**src/rtl/cpu_pkg.sv**
```systemverilog
// Shared definitions for the Hack CPU: word widths, instruction field
// positions and the ALU control bundle carried in a C-instruction.
package cpu_pkg;

    // Data/instruction word width and address width, fixed by the Hack ISA.
    localparam int WIDTH      = 16;
    localparam int ADDR_WIDTH = 15;

    // Instruction bit positions.
    localparam int I_TYPE = 15;
    localparam int I_A    = 12;
    localparam int I_C_HI = 11;
    localparam int I_C_LO = 6;
    localparam int I_D1   = 5;
    localparam int I_D2   = 4;
    localparam int I_D3   = 3;
    localparam int I_J1   = 2;
    localparam int I_J2   = 1;
    localparam int I_J3   = 0;

    // ALU control bits in instruction order [11:6].
    typedef struct packed {
        logic zx;
        logic nx;
        logic zy;
        logic ny;
        logic f;
        logic no;
    } alu_ctrl_t;

endpackage

```
**src/rtl/cpu_alu.sv**
```systemverilog
// Hack ALU: optional zero/negate of each operand, add or AND, optional
// negate of the result, plus zero and negative flags.
module cpu_alu
    import cpu_pkg::*;
(
    input  logic [WIDTH-1:0] x,
    input  logic [WIDTH-1:0] y,
    input  logic             zx,
    input  logic             nx,
    input  logic             zy,
    input  logic             ny,
    input  logic             f,
    input  logic             no,
    output logic [WIDTH-1:0] out,
    output logic             zr,
    output logic             ng
);

    logic [WIDTH-1:0] x_z, x_n, y_z, y_n, res;

    // Operand conditioning, function select and output negation.
    // NOTE: every variable is assigned on every path through this block, so
    // no latch can be inferred.
    always_comb begin
        x_z = zx ? '0 : x;
        x_n = nx ? ~x_z : x_z;
        y_z = zy ? '0 : y;
        y_n = ny ? ~y_z : y_z;
        res = f ? (x_n + y_n) : (x_n & y_n);
        out = no ? ~res : res;
        zr  = (out == '0);
        ng  = out[WIDTH-1];
    end

endmodule

```
**src/rtl/cpu.sv**
```systemverilog
// Single-cycle Hack CPU: holds A, D and pc, executes one instruction per
// clock and drives the data RAM through out_m / write_m / address_m.
module cpu
    import cpu_pkg::*;
(
    input  logic                  clk,
    input  logic                  reset,
    input  logic [WIDTH-1:0]      in_m,
    input  logic [WIDTH-1:0]      instruction,
    output logic [WIDTH-1:0]      out_m,
    output logic                  write_m,
    output logic [ADDR_WIDTH-1:0] address_m,
    output logic [ADDR_WIDTH-1:0] pc
);

    logic [WIDTH-1:0]      a_reg;
    logic [WIDTH-1:0]      d_reg;
    logic [ADDR_WIDTH-1:0] pc_reg;
    logic [ADDR_WIDTH-1:0] pc_next;
    logic [WIDTH-1:0]      y_sel;
    logic [WIDTH-1:0]      alu_out;
    logic                  alu_zr;
    logic                  alu_ng;
    logic                  is_c;
    logic                  jump;
    alu_ctrl_t             ctrl;
    logic                  unused_bits;

    assign is_c        = instruction[I_TYPE];
    assign ctrl        = instruction[I_C_HI:I_C_LO];
    // Bits [14:13] of a C-instruction carry no meaning.
    assign unused_bits = ^instruction[14:13];

    // y operand: RAM value when the a-bit is set, otherwise A.
    assign y_sel = instruction[I_A] ? in_m : a_reg;

    cpu_alu u_alu (
        .x   (d_reg),
        .y   (y_sel),
        .zx  (ctrl.zx),
        .nx  (ctrl.nx),
        .zy  (ctrl.zy),
        .ny  (ctrl.ny),
        .f   (ctrl.f),
        .no  (ctrl.no),
        .out (alu_out),
        .zr  (alu_zr),
        .ng  (alu_ng)
    );

    assign jump = is_c & ((instruction[I_J1] & alu_ng)
                        | (instruction[I_J2] & alu_zr)
                        | (instruction[I_J3] & ~alu_ng & ~alu_zr));

    // Next fetch address: reset wins, then a taken jump to the old A, else
    // sequential with natural wrap at the top of the address space.
    always_comb begin
        pc_next = pc_reg + {{(ADDR_WIDTH-1){1'b0}}, 1'b1};
        if (reset) begin
            pc_next = '0;
        end else if (jump) begin
            pc_next = a_reg[ADDR_WIDTH-1:0];
        end
    end

    // Architectural state: A, D and pc, cleared synchronously on reset.
    // NOTE: non-blocking assignments so every register samples the pre-edge
    // values; a jump therefore sees the old A even when A is also written.
    always_ff @(posedge clk) begin
        if (reset) begin
            a_reg  <= '0;
            d_reg  <= '0;
            pc_reg <= '0;
        end else begin
            if (!is_c) begin
                a_reg <= instruction;
            end else if (instruction[I_D1]) begin
                a_reg <= alu_out;
            end
            if (is_c && instruction[I_D2]) begin
                d_reg <= alu_out;
            end
            pc_reg <= pc_next;
        end
    end

    assign out_m     = alu_out;
    assign write_m   = is_c & instruction[I_D3] & ~reset;
    assign address_m = a_reg[ADDR_WIDTH-1:0];
    assign pc        = pc_reg;

endmodule

```
**config.mk**
```make
export PLATFORM = ihp-sg13g2
export DESIGN_NAME = cpu
export DESIGN_NICKNAME = d
export VERILOG_FILES = /design/src/rtl/cpu_pkg.sv /design/src/rtl/cpu_alu.sv /design/src/rtl/cpu.sv
export SDC_FILE = /design/constraint.sdc
export NUM_CORES = 1
export LEC_CHECK = 0
export ABC_AREA = 1
export BUFFER_PORTS_ARGS = -buffer_cell sg13g2_buf_2
export CORE_UTILIZATION = 38
export CTS_CLUSTER_SIZE = 4
export DETAILED_ROUTE_END_ITERATION = 10
export SLEW_MARGIN = 5
export SYNTH_ARGS = -nofsm -noshare
export SYNTH_HDL_FRONTEND = slang
export SYNTH_HIERARCHICAL = 1
export SYNTH_SLANG_ARGS = --single-unit
```
**constraint.sdc**
```tcl
create_clock -name clk -period 6.3 [get_ports clk]
set_input_delay 0.63 -clock clk [delete_from_list [all_inputs] [get_ports clk]]
set_output_delay 0.63 -clock clk [all_outputs]
set_load 0.05 [all_outputs]
```
==> flow_metrics.tcl, run 1 <==
set metrics [dict create \
    synth_warnings 4 \
    critPathArrivalTime_ns 2.93 \
    status "finished clean" \
    synthCells 550 \
    max_freq_mhz 281 \
    rsz0062_at_grt "no" \
    crit_path_frequent_cell "nand3_1" \
    htreeDepth 3 \
    multi_input_area_sq_um 4020 \
    timing.final.ws_setup_ns 2.74 \
    required_ns 5.67 \
    slowest_stage "buf_1" \
    cts_buffer_depth 2 \
    core_sq_um 18000 \
    cts_tree "done" \
    drc 0 \
    layout-drive-gt1-share_pct 19.2 \
    postCtsSetupRepairBufs 0 \
    firstDrtPassIters 5 \
    drt.antenna.violating_nets 0 \
    crit_path_end_kind "primary output" \
    antenna_cells 0 \
    max_slew_margin_pct 88.1 \
    synth-seq-area-share_pct 32.7 \
    synth_top_flop_cell "dfrbpq_1" \
    grt_first_pass_wirelength_microns 25400 \
    antenna_found_initial 0 \
    ys_ff_latch 47 \
    whs_path_depth 2 \
    portBuffers 80 \
    start_util_pct 39.2 \
    crit_path_start_kind "input port" \
    synth_cell_types 35 \
    min_path_type "reg -> reg" \
    wl_per_cell_microns 24.5 \
    cp_cell_sequence "buf_2 > buf_1 > mux2_1 > nand3_1 > nand2_1 > nor2_2 > a21oi_2 > nor2b_2 > nor2b_2 > nand2_2 > nand3_1 > nand2_2 > nand3_1 > nand3_1 > nand2_2 > nand2_2 > nand3_1 > nand2_1 > nand2_2 > nand3_1 > nand2_1 > xnor2_1 > inv_1 > buf_2" \
    core.rowCount 35 \
    insertion_delay_ns 0.24 \
    grt_max_degree 9 \
    die_x_microns 171 \
    fillCellCount 1169 \
    grt_pass1_vias 3810 \
    detail_route.wirelength_microns 16600 \
    cts_buffers 9 \
    syn2layout_area_growth_pct 15.6 \
    vias_per_cell 5.64 \
    avgSynthCellArea_sq_um 12.8 \
    max_stage_delay_ns 0.23 \
    setup_violations 0 \
    r2r_slack_ns 3.32 \
    power.density_nw_per_um2 113 \
    crit_type "in -> out" \
    timing.rr.end "pc[11]" \
    period_share_pct 56.5 \
    vias 3819 \
    synthesis.area_sq_um 7050 \
    grt_usage_pct 7.70 \
    regArea_sq_um 2300 \
    die_height_microns 171 \
    tns_ns 0 \
    cts_num_sinks 47 \
    cp_max_fo 8 \
    ctsHoldBuffers 0 \
    drtIter0Drc 273 \
    cts-resized-gates 0 \
    r2r_start "a_reg[2]" \
    ir_drop_uv 1990 \
    tightestPinTransition_ns 0.299 \
    dp_hpwl_microns 13900 \
    fanout_violations 0 \
    finClkSkew_ns 0.0122 \
    dieArea_sq_um 29300 \
    slew_violations 0 \
    post-place-ws_ns 2.58 \
    clockRootBuffer "buf_4" \
    routabilityCongestion 0.561 \
    fin_nets 712 \
    tapCellCount 0 \
    grt_overflow 0 \
    worstHoldEndpoint "d_reg[4]" \
    p_leak_nw 638 \
    clk_pin_slew_worst_paths_ns 0.05 \
    post-route-min-period_ns 3.56 \
    io_pins 81 \
    drv_cap 0 \
    reg2reg_depth 28 \
    min_from "d_reg[4]" \
    finalHoldViolations 0 \
]
==> critical path: cells and delay by family <==
kind / cells / cell delay (ns)
mux: 1 / 0.23
simple gates: 17 / 1.26
buf+inv: 4 / 0.56
compound gates: 1 / 0.10
xor+xnor: 1 / 0.14
==> layer usage <==
layer	routed length (microns)	track usage, %	vias up
Metal3	7820	13.0	100
Metal4	582	0	5
Metal1	-	-	1989
Metal5	20	0	-
Metal2	8180	18.4	1725
==> area by class of cell <==
cell class,instances,area share (%)
flip-flops and latches,47,28.3
repair buffers,111,11.7
clock buffers,9,1.60
tie cells,47,4.19
multi-input cells,396,49.4
inverters,66,4.81
clock inverters,1,0.0668
==> cells in the mapped netlist, types with 5 or more instances <==
cell type,n,area (sq um)
nand3_1,24,218
nand2b_1,9,81.6
a221oi_1,10,145
a22oi_1,5,54.2
o21ai_1,41,372
nor2b_2,5,63.5
xor2_1,5,72.6
xnor2_1,60,871
dfrbpq_1,47,2300
nor2_2,5,54.4
a21oi_1,41,372
mux2_1,15,272
nand2_2,21,229
nand2_1,95,689
inv_1,62,337
buf_1,34,247
nor2_1,38,276
==> report_power, final <==
group	total, W	internal, W	switching, W
Combinational	0.000341	0.000107	0.000234
Sequential	0.000457	0.000440	0.0000171
Clock	0.000125	0.0000532	0.0000713
==> through the flow <==
| stage | util [%] | instances | hold slack [ns] | cell area, sq um | power [W] |
|---|---|---|---|---|---|
| after CTS | 45.3 | 677 | 0.294 | 8140 | 0.000931 |
| after detailed placement | 44.6 | 667 | 0.281 | 8010 | 0.000805 |
| after global placement | 44.6 | 667 | 0.279 | 8010 | 0.000800 |
| after floorplan | - | 596 | 0.266 | 7380 | 0.000709 |
| after global routing | 45.3 | 677 | 0.317 | 8140 | 0.000972 |
| final | 45.3 | 677 | 0.294 | 8140 | 0.000923 |
==> how the worst max path moves through the flow <==
stage,from,to
CTS,instruction[12],out_m[15]
finish,instruction[12],out_m[13]
global route,instruction[10],pc[10]
global placement,instruction[12],pc[14]
detailed placement,instruction[12],pc[11]
floorplan,instruction[12],pc[10]
==> cells by family (layout without fill, tap and decap cells) <==
| logic type | Yosys count | after routing | synth area share [%] |
|---|---|---|---|
| AO/OA/AOI/OAI | 98 | 98 | 13.6 |
| XOR/XNOR | 65 | 65 | 13.4 |
| buffers and inverters | 106 | 187 | 10.1 |
| flip-flops | 47 | 47 | 32.7 |
| multiplexers | 15 | 15 | 3.86 |
| other | 1 | 47 | 0.103 |
| AND/OR/NAND/NOR | 218 | 218 | 26.2 |
==> layout by cell type, fill, tap and decap left out, types with 5 or more instances in the layout <==
master / n
nand2b_1: 9
nand2_2: 21
inv_1: 63
xor2_1: 5
nand2_1: 95
o21ai_1: 41
nor2_2: 5
buf_2: 80
tiehi: 47
buf_1: 31
dfrbpq_1: 47
a21oi_1: 41
xnor2_1: 60
a22oi_1: 5
buf_4: 9
a221oi_1: 10
nor2b_2: 5
nand3_1: 24
mux2_1: 15
nor2_1: 38
(Power assumes the default switching activity.)
==> run 2: changes to the inputs <==
==> constraint.sdc (replaced) <==
create_clock -name clk -period 3.55 [get_ports clk]
set_input_delay 0.355 -clock clk [delete_from_list [all_inputs] [get_ports clk]]
set_output_delay 0.355 -clock clk [all_outputs]
set_load 0.05 [all_outputs]
==> run 2 against run 1 <==
Against the previous run: critical path depth is 1 higher; die area stayed put; routed wire length is 2.0% lower; global-route usage is 0.14 points lower; combinational power is 77% higher; clock-buffer cell count stayed put; design area is 0.18% higher; sequential cell count stayed put; non-clock buffer count is 2 higher; critical path type is now in -> reg.
==> flow_metrics.tcl, run 2 (synthesis results as in run 1) <==
set metrics [dict create \
    fin_nets 714 \
    critPathArrivalTime_ns 3.08 \
    power.density_nw_per_um2 200 \
    layout-drive-gt1-share_pct 19.1 \
    drtIter0Drc 238 \
    crit_path_start_kind "input port" \
    max_slew_margin_pct 88.4 \
    cts-resized-gates 0 \
    crit_path_end_kind "register" \
    crit_buf_inv 4 \
    cts_num_sinks 47 \
    routabilityCongestion 0.569 \
    vias_per_cell 5.45 \
    max_freq_mhz 336 \
    fin_area_sq_um 8160 \
    timing.final.ws_setup_ns 0.570 \
    die_x_microns 171 \
    drt.antenna.violating_nets 0 \
    wl_metal2_microns 8130 \
    tns_ns 0 \
    crit_type "in -> reg" \
    vias 3702 \
    start_util_pct 39.2 \
    antenna_cells 0 \
    core.rowCount 35 \
    hold_slack_ns 0.292 \
    cts_tree "done" \
    cp_num_cells 25 \
    fanout_violations 0 \
    r2r_slack_ns 0.59 \
    detail_route.wirelength_microns 16300 \
    finalHoldViolations 0 \
    reg2reg_depth 31 \
    core_sq_um 18000 \
    timing.rr.end "pc[4]" \
    metal4_length_microns 448 \
    clockRootBuffer "buf_4" \
    antenna_found_initial 0 \
    tapCellCount 0 \
    layout_common_cells "nand2_1 (95), buf_2 (80), inv_1 (63)" \
    slowest_stage "buf_1" \
    drc 0 \
    crit_path_frequent_cell "nand2_1" \
    grt_overflow 0 \
    dieArea_sq_um 29300 \
    grt_pass1_vias 3842 \
    wl_per_cell_microns 24.0 \
    rsz0062_at_grt "no" \
    period_share_pct 83.9 \
    syn2layout_area_growth_pct 15.8 \
    cts_buffers 9 \
    worstHoldEndpoint "d_reg[15]" \
    final_common_cell "nand2_1" \
    setup_violations 0 \
    min_from "d_reg[15]" \
    dp_hpwl_microns 13800 \
    post-place-ws_ns 0.340 \
    slew_violations 0 \
    portBuffers 80 \
    p_leak_nw 640 \
    post_dp_cell_area_sq_um 8020 \
    htreeDepth 3 \
    drv_cap 0 \
    ir_drop_uv 2880 \
    postCtsSetupRepairBufs 0 \
    fin_util_pct 45.4 \
    crit_family "simple AND/OR/NAND/NOR gates" \
    finClkSkew_ns 0.0109 \
    routed-wl-metal3_microns 7690 \
    io_pins 81 \
    max_stage_delay_ns 0.25 \
    post-route-min-period_ns 2.98 \
    cts_buffer_depth 2 \
    insertion_delay_ns 0.24 \
    ctsHoldBuffers 0 \
    whs_path_depth 2 \
    cp_max_fo 8 \
    required_ns 3.65 \
    grt_usage_pct 7.56 \
    min_path_type "reg -> reg" \
    grt_first_pass_wirelength_microns 25000 \
    grt_max_degree 9 \
    tightestPinTransition_ns 0.290 \
    die_height_microns 171 \
    status "finished clean" \
    r2r_start "a_reg[1]" \
    firstDrtPassIters 4 \
    clk_pin_slew_worst_paths_ns 0.05 \
]
run 2: cell count changes in the layout (fill, tap and decap cells not counted):
cell / before / now
buf_1: 31 / 33
run 2: layout make-up:
cell class,count,area [sq um]
sequential,47,2300
tie,47,341
timing repair buffer,113,965
inverter,66,392
multi-input combinational,396,4020
clock buffer,9,131
clock inverter,1,5.44
fill,1161,9810
run 2: worst max-delay path by stage:
stage	start	end
final	instruction[12]	pc[4]
after global routing	a_reg[1]	pc[11]
after CTS	instruction[12]	pc[0]
after detailed placement	instruction[12]	pc[0]
after global placement	instruction[12]	pc[14]
after floorplan	instruction[12]	pc[10]
run 2: power breakdown:
group / switching, W / internal (W)
sequential: 0.0000298 / 0.000781
combinational: 0.000414 / 0.000191
clock: 0.000121 / 0.0000942
run 2: per-layer routing:
| metal | GRT usage [%] | vias up | share of wire, % |
|---|---|---|---|
| Metal3 | 12.9 | 73 | 47 |
| Metal1 | - | 1991 | - |
| Metal5 | 0 | - | 0 |
| Metal4 | 0 | 0 | 2.8 |
| Metal2 | 17.8 | 1638 | 50 |
run 2: worst min-delay path, cell delays in order (launching register included):
cell      delay [ns]
dfrbpq_1        0.18
inv_1           0.03
a21oi_1         0.05
run 2: stage by stage:
stage / power [W] / cells
after floorplan: 0.00126 / 596
final: 0.00163 / 679
after detailed placement: 0.00143 / 669
after CTS: 0.00165 / 679
after global placement: 0.00142 / 669
after global routing: 0.00172 / 679
==> run 3: changes to the inputs <==
==> constraint.sdc (replaced) <==
create_clock -name clk -period 3.05 [get_ports clk]
set_input_delay 0.305 -clock clk [delete_from_list [all_inputs] [get_ports clk]]
set_output_delay 0.305 -clock clk [all_outputs]
set_load 0.05 [all_outputs]
==> run 3 against run 2 <==
Against the previous run: sequential power rose by 16%; core utilization rose by 0.39 points; critical path type is now reg -> out; sequential share of layout area fell by 0.22 points; sequential cell count did not move; largest power group unchanged; critical endpoint is now out_m[15]; clock power rose by 18%; design area rose by 0.87%; power rose by 17%; combinational power rose by 18%; global-route usage fell by 0.096 points; die area did not move; register-to-register slack got worse by 0.32 ns; cell count rose by 1.0%.
==> flow_metrics.tcl, run 3 (synthesis results as in run 1) <==
set metrics [dict create \
    core_sq_um 18000 \
    critPathArrivalTime_ns 2.49 \
    drtIter0Drc 219 \
    required_ns 2.74 \
    antenna_found_initial 0 \
    syn2layout_area_growth_pct 16.8 \
    layout_common_cells "nand2_1 (94), buf_2 (84), inv_1 (63)" \
    timing.final.ws_setup_ns 0.258 \
    setup_violations 0 \
    grt_overflow 0 \
    start_util_pct 39.2 \
    grt_first_pass_wirelength_microns 24600 \
    slew_violations 0 \
    reg2reg_depth 27 \
    grt_max_degree 9 \
    min_path_type "in -> reg" \
    fanout_violations 0 \
    crit_type "reg -> out" \
    status "finished clean" \
    p_total_w 0.00191 \
    cts_buffers 9 \
    ir_drop_uv 2480 \
    wl_metal2_microns 8030 \
    grt_pass1_vias 3839 \
    routed-wl-metal3_microns 7690 \
    wl_per_cell_microns 23.5 \
    firstDrtPassIters 4 \
    max_slew_margin_pct 88.3 \
    layout-drive-gt1-share_pct 20.0 \
    drc 0 \
    detail_route.wirelength_microns 16100 \
    core.rowCount 35 \
    crit_path_end_kind "primary output" \
    cts_num_sinks 47 \
    cp_max_fo 4 \
    vias_per_cell 5.49 \
    die_height_microns 171 \
    fin_nets 721 \
    clk_pin_slew_worst_paths_ns 0.05 \
    tightestPinTransition_ns 0.294 \
    finalHoldViolations 0 \
    r2r_start "a_reg[2]" \
    dieArea_sq_um 29300 \
    routabilityCongestion 0.567 \
    tapCellCount 0 \
    drt.antenna.violating_nets 0 \
    post-route-min-period_ns 2.79 \
    metal4_length_microns 375 \
    ctsHoldBuffers 0 \
    r2r_slack_ns 0.27 \
    p_leak_nw 637 \
    insertion_delay_ns 0.24 \
    crit_path_start_kind "register" \
    cts_buffer_depth 2 \
    final_common_cell "nand2_1" \
    antenna_cells 0 \
    tns_ns 0 \
    period_share_pct 91.5 \
    drv_cap 0 \
    dp_hpwl_microns 13600 \
    post-place-ws_ns 0.0386 \
    rsz0062_at_grt "no" \
    timing.rr.end "pc[11]" \
    die_x_microns 171 \
    grt_usage_pct 7.46 \
    critical_path.endpoint "out_m[15]" \
    finClkSkew_ns 0.0133 \
    power.density_nw_per_um2 232 \
    clockRootBuffer "buf_4" \
    portBuffers 80 \
    max_freq_mhz 358 \
    startpoint "a_reg[2]" \
    htreeDepth 3 \
    vias 3765 \
    io_pins 81 \
    cts_tree "done" \
    fillCellCount 1156 \
]
## run 3: cell types whose count changed in the layout (fill, tap and decap cells not counted), sizes merged
cell	before	now
buf	122	129
## run 3: worst min-delay path by stage
stage | from | endpoint | slack (ns) | cells after the start
2_1_floorplan | d_reg[10] | d_reg[10] | 0.27 | 2
3_3_place_gp | d_reg[10] | d_reg[10] | 0.28 | 2
3_5_place_dp | d_reg[4] | d_reg[4] | 0.28 | 2
4_1_cts | reset | a_reg[13] | 0.21 | 2
5_1_grt | reset | a_reg[13] | 0.20 | 2
6_report | reset | a_reg[13] | 0.22 | 2
## run 3: power breakdown
part / internal (W) / total [W] / switching [W]
Sequential: 0.000909 / 0.000943 / 0.0000344
Combinational: 0.000232 / 0.000715 / 0.000483
Clock: 0.000110 / 0.000254 / 0.000144
Total: 0.00125 / 0.00191 / 0.000662
## run 3: layer usage
metal / global-route usage [%] / share of wire (%)
Metal3: 12.8 / 48
Metal4: 0 / 2.3
Metal2: 17.4 / 50
Metal5: 0 / 0.012
## run 3: what timing repair did
action,in CTS,in global routing
setup buffers,0,0
gates resized for setup,0,3
setup endpoints to repair,0,15
## run 3: cell type report
| cell class | count | area [sq um] | area share, % |
|---|---|---|---|
| clock buffer | 9 | 131 | 1.59 |
| clock inverter | 1 | 5.44 | 0.0661 |
| inverter | 66 | 392 | 4.76 |
| multi-input combinational | 396 | 4030 | 48.9 |
| sequential | 47 | 2300 | 28.0 |
| tie | 47 | 341 | 4.14 |
| timing repair buffer | 120 | 1030 | 12.5 |
## run 3: worst max-delay path: stages (launching register included)
cell and delay, ns:
dfrbpq_1 0.24, mux2_1 0.14, nand2_2 0.06, xnor2_1 0.13, xnor2_1 0.15, nor2b_2 0.15, nor2b_2 0.04, nand2_2 0.03
nand3_1 0.13, nand2_2 0.06, nand3_1 0.10, nand3_1 0.09, nand2_2 0.07, nand2_2 0.04, nand3_1 0.10, nand2_1 0.07
nand2_2 0.08, nand2_2 0.04, nand2_2 0.05, nand3_1 0.04, nand2_1 0.07, inv_1 0.09, buf_1 0.11, buf_2 0.16
## run 3: through the flow
step	util, %	hold WS [ns]	instances	instance area [sq um]
2_1_floorplan	-	0.266	596	7380
3_3_place_gp	45.0	0.277	676	8080
3_5_place_dp	45.0	0.281	676	8080
4_1_cts	45.7	0.206	686	8220
5_1_grt	45.8	0.200	686	8230
6_report	45.8	0.224	686	8230
